<file path="src/rtl/wrr_arbiter.sv">
// Weighted round-robin arbiter over per-queue FIFO empty flags.
// Holds a registered grant for a burst of up to weight pops per queue.
module wrr_arbiter #(
    parameter int QUEUE_QUANTITY = 4,
    parameter int WEIGHT_BITS    = 3,
    parameter int SEL_BITS       = $clog2(QUEUE_QUANTITY)
) (
    input  logic                                  clk,
    input  logic                                  rst,
    input  logic                                  enb,
    input  logic [QUEUE_QUANTITY-1:0]             buf_empty,
    input  logic [QUEUE_QUANTITY*WEIGHT_BITS-1:0] weights,
    input  logic                                  pop,
    output logic [SEL_BITS-1:0]                   selector,
    output logic                                  selector_enb,
    output logic                                  burst_last
);

    localparam int N = QUEUE_QUANTITY;

    typedef enum logic {
        IDLE,
        GRANT
    } state_t;

    state_t               state, state_d;
    logic [SEL_BITS-1:0]    ptr, ptr_d;
    logic [SEL_BITS-1:0]    selector_d;
    logic [WEIGHT_BITS-1:0] credit, credit_d;
    logic                   grant_q, grant_d;
    logic                   found;
    logic [SEL_BITS-1:0]    found_idx;
    logic [WEIGHT_BITS-1:0] found_w;
    logic                   cur_empty;
    logic                   end_burst;

    // Circular search for the first eligible queue starting at ptr (mod N).
    always_comb begin
        int idx;
        idx       = 0;
        found     = 1'b0;
        found_idx = '0;
        found_w   = '0;
        for (int k = 0; k < N; k++) begin
            idx = int'(ptr) + k;
            if (idx >= N) idx = idx - N;
            if (!found && !buf_empty[idx] &&
                weights[idx*WEIGHT_BITS +: WEIGHT_BITS] != '0) begin
                found     = 1'b1;
                found_idx = SEL_BITS'(idx);
                found_w   = weights[idx*WEIGHT_BITS +: WEIGHT_BITS];
            end
        end
    end

    // Word-available and last-pop flags for the granted queue.
    always_comb begin
        cur_empty    = buf_empty[selector];
        selector_enb = grant_q & enb & ~cur_empty;
        burst_last   = selector_enb & (credit == WEIGHT_BITS'(1));
    end

    // Next-state: grant on eligibility, count down credit, end on drain.
    always_comb begin
        state_d    = state;
        ptr_d      = ptr;
        selector_d = selector;
        credit_d   = credit;
        end_burst  = 1'b0;
        if (enb) begin
            unique case (state)
                IDLE: begin
                    if (found) begin
                        selector_d = found_idx;
                        credit_d   = found_w;
                        state_d    = GRANT;
                    end
                end
                GRANT: begin
                    if (pop && selector_enb) begin
                        if (credit == WEIGHT_BITS'(1)) end_burst = 1'b1;
                        else credit_d = credit - WEIGHT_BITS'(1);
                    end else if (cur_empty) begin
                        end_burst = 1'b1;
                    end
                end
                default: state_d = IDLE;
            endcase
        end
        if (end_burst) begin
            ptr_d    = (selector == SEL_BITS'(N-1)) ? '0
                                                    : selector + SEL_BITS'(1);
            state_d  = IDLE;
            credit_d = '0;
        end
        grant_d = (state_d == GRANT);
    end

    // State registers with synchronous reset.
    always_ff @(posedge clk) begin
        if (rst) begin
            state    <= IDLE;
            ptr      <= '0;
            selector <= '0;
            credit   <= '0;
            grant_q  <= 1'b0;
        end else begin
            state    <= state_d;
            ptr      <= ptr_d;
            selector <= selector_d;
            credit   <= credit_d;
            grant_q  <= grant_d;
        end
    end

endmodule
</file>
<file path="config.mk">
export PLATFORM = asap7
export DESIGN_NAME = wrr_arbiter
export DESIGN_NICKNAME = d
export VERILOG_FILES = /design/src/rtl/wrr_arbiter.sv
export SDC_FILE = /design/constraint.sdc
export NUM_CORES = 1
export LEC_CHECK = 0
export BUFFER_PORTS_ARGS = -buffer_cell BUFx2_ASAP7_75t_R
export CAP_MARGIN = 20
export CORE_UTILIZATION = 46
export CORNER = TC
export DETAILED_ROUTE_END_ITERATION = 10
export HOLD_SLACK_MARGIN = 8.0
export PLACE_DENSITY = 0.68
export SLEW_MARGIN = 25
export SYNTH_ARGS = -nofsm -noshare
export SYNTH_HDL_FRONTEND = slang
export SYNTH_SLANG_ARGS = --single-unit
</file>
<file path="constraint.sdc">
# times in ps, capacitances in fF
create_clock -name clk -period 410 [get_ports clk]
set_input_delay 20.5 -clock clk [delete_from_list [all_inputs] [get_ports clk]]
set_output_delay 20.5 -clock clk [all_outputs]
set_load 2 [all_outputs]
</file>
==> flow_summary.ini, run 1 <==
[timing]
worst_clk_skew_ps = 2.05
slew_viol_final = 0
final.min_clock_period_ps = 377
period_share_pct = 91.9
timing.final.hold_violations = 0
max_slew_margin_pct = 60.9
report.final.setup_viol = 0
worst_slack_ps = 33.3
grt_setup_unrepaired = false
max_clock_freq_mhz = 2650
tightestPinTransition_ps = 125
setup_tns_ps = 0

[die]
dieHeight_um = 8.76
core-area_um2 = 43.4
floorplan.rows = 24
floorplan.die.width_um = 8.76
top_level_ports = 24
dieArea_um2 = 76.7
start_util_pct = 48.5

[cts]
ctsLongestPathBuffers = 2
clock_sinks = 8
post_cts_hold_buffer_count = 0
postCtsSetupRepairBufs = 0
insertion_delay_of_the_later_clocked_pin_in_the_worst_skew_pair_ps = 38
cts_resized = 0
ctsHtreeMaxLevel = 1
cts_root_buffer = BUFx2
tritoncts = done
clkSlewWorstSetupHoldPaths_ps = 17
tritoncts.num_buffers = 3

[final_layout]
drive_gt1_share_pct = 47.1
multi_input_comb_area_um2 = 16.6
num-nets-final = 213
final-instance-count-excl-fill = 239
antenna_cells_inserted = 0
fill_count = 235
register_area_um2 = 2.33
final_design_area_no_fill_um2 = 23.3
syn_to_final_growth_pct = 10.9

[synth]
post_synth_top_area_cell = OA211x2
post_synthesis_net_count = 195
ys_ff_latch = 8
yosys.cell_count.top_type = OA211x2
synth.avg_cell_area_um2 = 0.120
syn-cell-area_um2 = 21.0
synth-warning-count = 1
synth.lib_cells_used.distinct = 33
synth_largest_type_area_fraction_pct = 12.8
ys_top_cells_by_count = OA211x2, INVx1, NAND2x1, AND2x2, AO21x1
synth_flop_cell = DFFHQNx1
instance_count_of_the_mapped_netlist = 175
postSynth.asyncResetShare_pct = 0
synth.top_cells.by_area = OA211x2, DFFHQNx1, AO211x2
synth-seq-area-share_pct = 11.1

[critical_path]
worst_setup_path_start_kind = register
cp_data_arrival_time_ps = 411
worst_setup_path_end_kind = register
critical_path_peak_fanout = 34
worst_ep_required_time_ps = 445
setup.worst_path.class = register to register

[place]
hpwl_um = 335
gp_congestion = 0.527
placement.cell_area_um2 = 23.1
buffer_ports.inserted = 23
placement.setup.worst_slack_ps = 36.6
post-place-cells = 236

[power]
seq_power_share_pct = 23.3
irDropWorstVdd_v = 0.00109
power.share.switching_pct = 42.5
power_density_nw_per_um2 = 6170
power.internal_uw = 82.7
fin_total_pwr_uw = 144
share_of_total_power_in_the_clock_network_pct = 10.9
power.switching_uw = 61.2
leakage_nw = 17.0
power.share.combinational_pct = 65.9

[detailed_routing]
drt-pass1-iter-count = 4
detail-route-antenna-nets = 0
vias = 1684
route.detailed.vias_per_inst = 7.05
drc = 0
wire_per_inst_um = 1.72
routed_wl_um = 411
initialDrtViolationCount = 62

[run_status]
run_status = finished clean

[job]
cap_viol_max_count = 0

[global_route]
pin_count_of_the_biggest_net_entering_global_routing = 35
grt.overflow.total = 0
grt_usage_pct = 6.72
first_global_vias = 1602
grt_first_pass_wirelength_um = 686

[worst_hold_path]
hold_path_class = input pin to register
logic make-up after synthesis:
family / synth area share [%]
AO/OA/AOI/OAI: 53.0
flip-flops: 11.1
XOR/XNOR: 2.29
buffers and inverters: 9.85
AND/OR/NAND/NOR: 23.8
worst max-delay path, cell delays in order (launching register included):
cell and delay (ps):
DFFHQNx1 54, BUFx6f 32, INVx4 30, AO211x2 31, AO222x2 54, AND2x2 29, OR4x1 61, AO21x1 32
OA211x2 35
cells in the final DEF, fill, tap and decap left out, drive strengths merged, types with 3 or more instances in the layout:
cell and n:
AO211 7, AO221 5, AND2 15, OA21 3, OR3 5, AOI21 8
AO31 3, AOI211 7, NOR2 8, INV 18, OA211 23, NAND2 17
OA31 3, BUF 28, AND3 3, DFFHQN 8, AO21 12, AND4 3
state kept, by name (all words and copies together) (netlist names):
signal,cells
credit,3
ptr,2
selector,2
grant_q,1
per-layer routing:
layer / up-vias / part of all wire (%) / wire length [um] / global-route usage [%]
M7: - / 0 / 0 / 0
M6: 0 / 0 / 0 / 0
M5: 0 / 3.6 / 15 / 2.02
M4: 14 / 5.8 / 24 / 1.77
M3: 67 / 50 / 207 / 14.1
M2: 907 / 40 / 165 / 14.5
M1: 696 / - / - / -
final timing paths:
path                                        startpoint                        to  slack (ps)  cells past startpoint
worst min register to register  credit[2]$_SDFFE_PP0P_    credit[2]$_SDFFE_PP0P_          89                      3
worst max register to register     ptr[0]$_SDFFE_PP0P_  selector[1]$_SDFFE_PP0P_          33                      8
worst min-delay path                               enb      grant_q$_SDFFE_PP0P_          25                      3
worst max-delay path               ptr[0]$_SDFFE_PP0P_  selector[1]$_SDFFE_PP0P_          33                      8
through the flow:
stage	utilization, %	hold WS (ps)
CTS	53.7	24.3
finish	53.7	24.7
detailed placement	53.2	66.6
global placement	53.2	66.1
floorplan	-	42.9
global route	53.7	25.3
power groups by stage:
stage / clock network (mW) / logic (mW) / registers, mW
2_1_floorplan: 0 / 0.0862 / 0.0340
3_3_place_gp: 0 / 0.0932 / 0.0342
3_5_place_dp: 0 / 0.0945 / 0.0341
4_1_cts: 0.0157 / 0.0946 / 0.0334
5_1_grt: 0.0163 / 0.0989 / 0.0339
6_report: 0.0157 / 0.0948 / 0.0335
layout make-up:
class | count | share of cell area (%)
well taps | 48 | 6.00
multi-input cells | 137 | 71.3
inverters | 18 | 3.56
flip-flops and latches | 8 | 10.0
clock buffers | 3 | 0.938
repair buffers | 25 | 8.19
(Power assumes the default switching activity.)
==> inputs of run 2 (changes only) <==
==> constraint.sdc (replaced) <==
# times in ps, capacitances in fF
create_clock -name clk -period 480 [get_ports clk]
set_input_delay 24 -clock clk [delete_from_list [all_inputs] [get_ports clk]]
set_output_delay 24 -clock clk [all_outputs]
set_load 2 [all_outputs]
==> run 2 against run 1 <==
  * Critical path type unchanged
  * Sequential power is 15% lower
  * Hold slack better by 4.9 ps
  * Register-to-register slack better by 47 ps
  * Global-route usage is 0.24 points higher
  * Largest cell class unchanged
  * Sequential cell count stayed put
  * Highest routed layer unchanged
  * Total power is 14% lower
==> flow_summary.ini, run 2 (synthesis results as in run 1) <==
[cts]
clkSlewWorstSetupHoldPaths_ps = 17
insertion_delay_of_the_later_clocked_pin_in_the_worst_skew_pair_ps = 38
postCtsSetupRepairBufs = 0
cts_root_buffer = BUFx2
post_cts_hold_buffer_count = 0
tritoncts.num_buffers = 3
cts_resized = 0
ctsHtreeMaxLevel = 1
tritoncts = done
clock_sinks = 8
ctsLongestPathBuffers = 2

[timing]
grt_setup_unrepaired = false
slew_viol_final = 0
max_slew_margin_pct = 59.8
tightestPinTransition_ps = 129
timing.final.hold_violations = 0
final.min_clock_period_ps = 400
worst_clk_skew_ps = 2.79
setup_tns_ps = 0
max_clock_freq_mhz = 2500
period_share_pct = 83.3
report.final.setup_viol = 0

[critical_path]
critical_path_peak_fanout = 34
cp.buffers_inverters = 2
critical_path_depth = 8
worst_r2r_path_depth = 8
setup.worst_path.class = register to register
timing.rr.end = credit[2]$_SDFFE_PP0P_
cp_cell_sequence = BUFx3 > INVx4 > AO211x2 > AO222x2 > AND2x2 > OR4x1 > AO21x1 > AO31x2
worst_setup_path_start_kind = register
r2r_start = ptr[0]$_SDFFE_PP0P_
critical-path-max-stage-delay_ps = 61
rrSetupSlack_ps = 80
cp_data_arrival_time_ps = 433
slowest_stage = OR4x1
worst_setup_path_end_kind = register
worst_path_dominant_cell_family = compound AO/OA/AOI/OAI gates
worst_ep_required_time_ps = 514

[final_layout]
num-nets-final = 213
fill_count = 233
layout_common_cells = BUFx2, OA211x2, INVx1, NAND2x1, AND2x2
antenna_cells_inserted = 0
largest_register_ffs = 3
syn_to_final_growth_pct = 10.6
layout_top_registers = credit (3), ptr (2), selector (2)
most_common_cell_after_layout_fill_and_taps_aside = BUFx2
final_design_area_no_fill_um2 = 23.3
final-instance-count-excl-fill = 239
most_flops_register = credit
drive_gt1_share_pct = 47.1
final_util_pct = 53.6

[detailed_routing]
route.detailed.vias_per_inst = 7.18
wl_m2_um = 149
drc = 0
routed_wl_um = 421
detail-route-antenna-nets = 0
drt-pass1-iter-count = 3
routed-wl-m3_um = 222
route.m4.wl_um = 36
initialDrtViolationCount = 50
highest_layer = M5
vias = 1716
wire_per_inst_um = 1.76

[die]
top_level_ports = 24
floorplan.rows = 24
start_util_pct = 48.5
floorplan.die.width_um = 8.76
core-area_um2 = 43.4
dieHeight_um = 8.76
dieArea_um2 = 76.7

[place]
post-place-cells = 236
buffer_ports.inserted = 23
hpwl_um = 346
gp_congestion = 0.521
placement.cell_area_um2 = 23.0

[run_status]
run_status = finished clean

[global_route]
pin_count_of_the_biggest_net_entering_global_routing = 35
grt_usage_pct = 6.96
first_global_vias = 1644
grt_first_pass_wirelength_um = 714
grt.overflow.total = 0

[job]
cap_viol_max_count = 0

[worst_hold_path]
hold_path_class = input pin to register
worst_hold_path.endpoint = grant_q$_SDFFE_PP0P_
worst_hold_path.num_cells = 3
holdCritStartpoint = enb

[power]
power_density_nw_per_um2 = 5290
leakage_nw = 16.8
irDropWorstVdd_v = 0.000875
run 2: changes by cell type in the layout (fill, tap and decap cells not counted):
| cell | previous run | this run |
|---|---|---|
| BUFx3 | 1 | 2 |
| BUFx6f | 1 | 0 |
run 2: worst max path at each step:
stage                             start                        to  slack (ps)
floorplan           ptr[0]$_SDFFE_PP0P_    credit[1]$_SDFFE_PP0P_         125
global placement    ptr[0]$_SDFFE_PP0P_  selector[1]$_SDFFE_PP0P_          93
detailed placement  ptr[0]$_SDFFE_PP0P_  selector[1]$_SDFFE_PP0P_          83
CTS                 ptr[0]$_SDFFE_PP0P_    credit[2]$_SDFFE_PP0P_          85
global route        ptr[0]$_SDFFE_PP0P_    credit[2]$_SDFFE_PP0P_          71
finish              ptr[0]$_SDFFE_PP0P_    credit[2]$_SDFFE_PP0P_          80
run 2: worst register-to-register path: cells and delay by family (launching register included):
| family | cells | stage delay, ps |
|---|---|---|
| compound gates | 4 | 156 |
| buf+inv | 2 | 97 |
| flops | 1 | 51 |
| simple gates | 2 | 91 |
run 2: routing by layer:
metal | up-vias | track usage [%]
M5 | 0 | 1.63
M1 | 696 | -
M7 | - | 0
M6 | 0 | 0
M3 | 85 | 15.7
M2 | 921 | 13.6
M4 | 14 | 2.47
run 2: cell type report:
| class | instances | area [um^2] | share of cell area, % |
|---|---|---|---|
| inverter | 18 | 0.831 | 3.57 |
| tap | 48 | 1.40 | 6.02 |
| sequential | 8 | 2.33 | 10.0 |
| timing repair buffer | 25 | 1.85 | 7.96 |
| multi-input combinational | 137 | 16.6 | 71.5 |
| clock buffer | 3 | 0.219 | 0.940 |
run 2: power breakdown:
group	internal [mW]	switching, mW
Clock	0.00641	0.00694
Combinational	0.0394	0.0418
Sequential	0.0247	0.00391
Total	0.0705	0.0526
run 2: stage by stage:
step | hold slack, ps | power (mW) | setup WS, ps
3_5_place_dp | 70.6 | 0.110 | 82.9
2_1_floorplan | 46.4 | 0.103 | 125
6_report | 29.7 | 0.123 | 80.2
5_1_grt | 30.4 | 0.127 | 71.5
3_3_place_gp | 70.1 | 0.109 | 92.8
4_1_cts | 29.1 | 0.123 | 85.0
==> inputs of run 3 (changes only) <==
==> constraint.sdc (replaced) <==
# times in ps, capacitances in fF
create_clock -name clk -period 370 [get_ports clk]
set_input_delay 18.5 -clock clk [delete_from_list [all_inputs] [get_ports clk]]
set_output_delay 18.5 -clock clk [all_outputs]
set_load 2 [all_outputs]
==> run 3 against run 2 <==
  * Non-clock buffer count increased by 3
  * Critical endpoint is now selector[0]$_SDFFE_PP0P_
  * Count of clock-buffer cells in the layout did not move
  * Routed wire length down 2.9%
==> flow_summary.ini, run 3 (synthesis results as in run 1) <==
[run_status]
run_status = finished clean

[power]
leakage_nw = 17.6
power.share.combinational_pct = 66.2
power.switching_uw = 68.0
share_of_total_power_in_the_clock_network_pct = 10.7
power.internal_uw = 93.3
power_density_nw_per_um2 = 6830
power.share.switching_pct = 42.1
irDropWorstVdd_v = 0.00114
seq_power_share_pct = 23.1

[cts]
clock_sinks = 8
postCtsSetupRepairBufs = 0
clkSlewWorstSetupHoldPaths_ps = 16
ctsHtreeMaxLevel = 1
cts_root_buffer = BUFx2
ctsLongestPathBuffers = 2
tritoncts = done
insertion_delay_of_the_later_clocked_pin_in_the_worst_skew_pair_ps = 38
cts_resized = 0
tritoncts.num_buffers = 3
post_cts_hold_buffer_count = 0

[critical_path]
worst_path_dominant_cell_family = compound AO/OA/AOI/OAI gates
cp_data_arrival_time_ps = 396
worst_setup_path_start_kind = register
rrSetupSlack_ps = 9
critical_path_peak_fanout = 34
cp.buffers_inverters = 2
worst_ep_required_time_ps = 405
crit_path_frequent_cell = OA211x2
slowest_stage = DFFHQNx1
setup.worst_path.class = register to register
worst_setup_path_end_kind = register
cp_cell_sequence = BUFx6f > INVx4 > AO211x2 > AO222x2 > AO221x1 > OA211x2 > AO21x1 > OA211x2
critical-path-max-stage-delay_ps = 55

[timing]
tightestPinTransition_ps = 64.3
worst_clk_skew_ps = 1.77
slew_viol_final = 0
max_clock_freq_mhz = 2770
timing.final.hold_violations = 0
final.min_clock_period_ps = 361
grt_setup_unrepaired = false
period_share_pct = 97.5
max_slew_margin_pct = 79.9
report.final.setup_viol = 0
setup_tns_ps = 0

[worst_hold_path]
hold_path_class = input pin to register

[die]
floorplan.rows = 24
dieArea_um2 = 76.7
floorplan.die.width_um = 8.76
start_util_pct = 48.5
top_level_ports = 24
dieHeight_um = 8.76
core-area_um2 = 43.4

[detailed_routing]
wl_m2_um = 156
drt-pass1-iter-count = 3
wire_per_inst_um = 1.69
route.detailed.vias_per_inst = 7.18
routed-wl-m3_um = 202
routed_wl_um = 409
vias = 1737
drc = 0
detail-route-antenna-nets = 0
route.m4.wl_um = 33
initialDrtViolationCount = 56

[job]
cap_viol_max_count = 0

[final_layout]
layout_common_cells = BUFx2, OA211x2, INVx1, NAND2x1, AND2x2
num-nets-final = 216
antenna_cells_inserted = 0
largest_register_ffs = 3
final_util_pct = 54.5
syn_to_final_growth_pct = 12.4
most_common_cell_after_layout_fill_and_taps_aside = BUFx2
layout_top_registers = credit (3), ptr (2), selector (2)
most_flops_register = credit
drive_gt1_share_pct = 47.9

[place]
hpwl_um = 344
buffer_ports.inserted = 23
gp_congestion = 0.534

[global_route]
first_global_vias = 1665
grt_first_pass_wirelength_um = 703
grt.overflow.total = 0
grt_usage_pct = 6.94
pin_count_of_the_biggest_net_entering_global_routing = 35
## run 3: power groups by stage
stage	combinational, mW	sequential (mW)	clock [mW]
after floorplan	0.0956	0.0376	0
after global placement	0.105	0.0379	0
after detailed placement	0.107	0.0379	0
after CTS	0.107	0.0372	0.0175
after global routing	0.112	0.0375	0.0184
final	0.107	0.0373	0.0172
## run 3: per-layer routing
layer	up-vias	track usage [%]	share of wire [%]
M1	702	-	-
M2	923	14.8	38
M3	96	14.4	49
M4	16	1.98	8.1
M5	0	2.30	4.4
M6	0	0	0
M7	-	0	0
## run 3: metrics by stage
step | instances | power (mW) | hold slack [ps] | instance area [um^2] | setup WS, ps
floorplan | 175 | 0.133 | 40.9 | 21.0 | 15.4
global placement | 239 | 0.143 | 63.9 | 23.4 | 18.0
detailed placement | 239 | 0.145 | 65.6 | 23.4 | 14.6
CTS | 242 | 0.161 | 23.1 | 23.6 | 12.5
global route | 242 | 0.167 | 23.6 | 23.6 | 0.0272
finish | 242 | 0.161 | 23.1 | 23.6 | 9.15
## run 3: area by class of cell
class	instances	area (um^2)
Sequential cell	8	2.33
Multi-Input combinational cell	137	16.6
Timing Repair Buffer	28	2.23
Inverter	18	0.831
Tap cell	48	1.40
Fill cell	225	19.8
Clock buffer	3	0.219
## run 3: path summary, 6_finish.rpt
path,startpoint,end,cells after the start
worst max-delay path,ptr[0]$_SDFFE_PP0P_,selector[0]$_SDFFE_PP0P_,8
worst min-delay path,enb,grant_q$_SDFFE_PP0P_,3
worst max register to register,ptr[0]$_SDFFE_PP0P_,selector[0]$_SDFFE_PP0P_,8
worst min register to register,credit[2]$_SDFFE_PP0P_,credit[2]$_SDFFE_PP0P_,3
## run 3: worst reg2reg max path, stage by stage, from the launching register on
cell and delay, ps:
DFFHQNx1 55, BUFx6f 37, INVx4 30, AO211x2 34, AO222x2 45, AO221x1 54, OA211x2 50, AO21x1 22
OA211x2 30
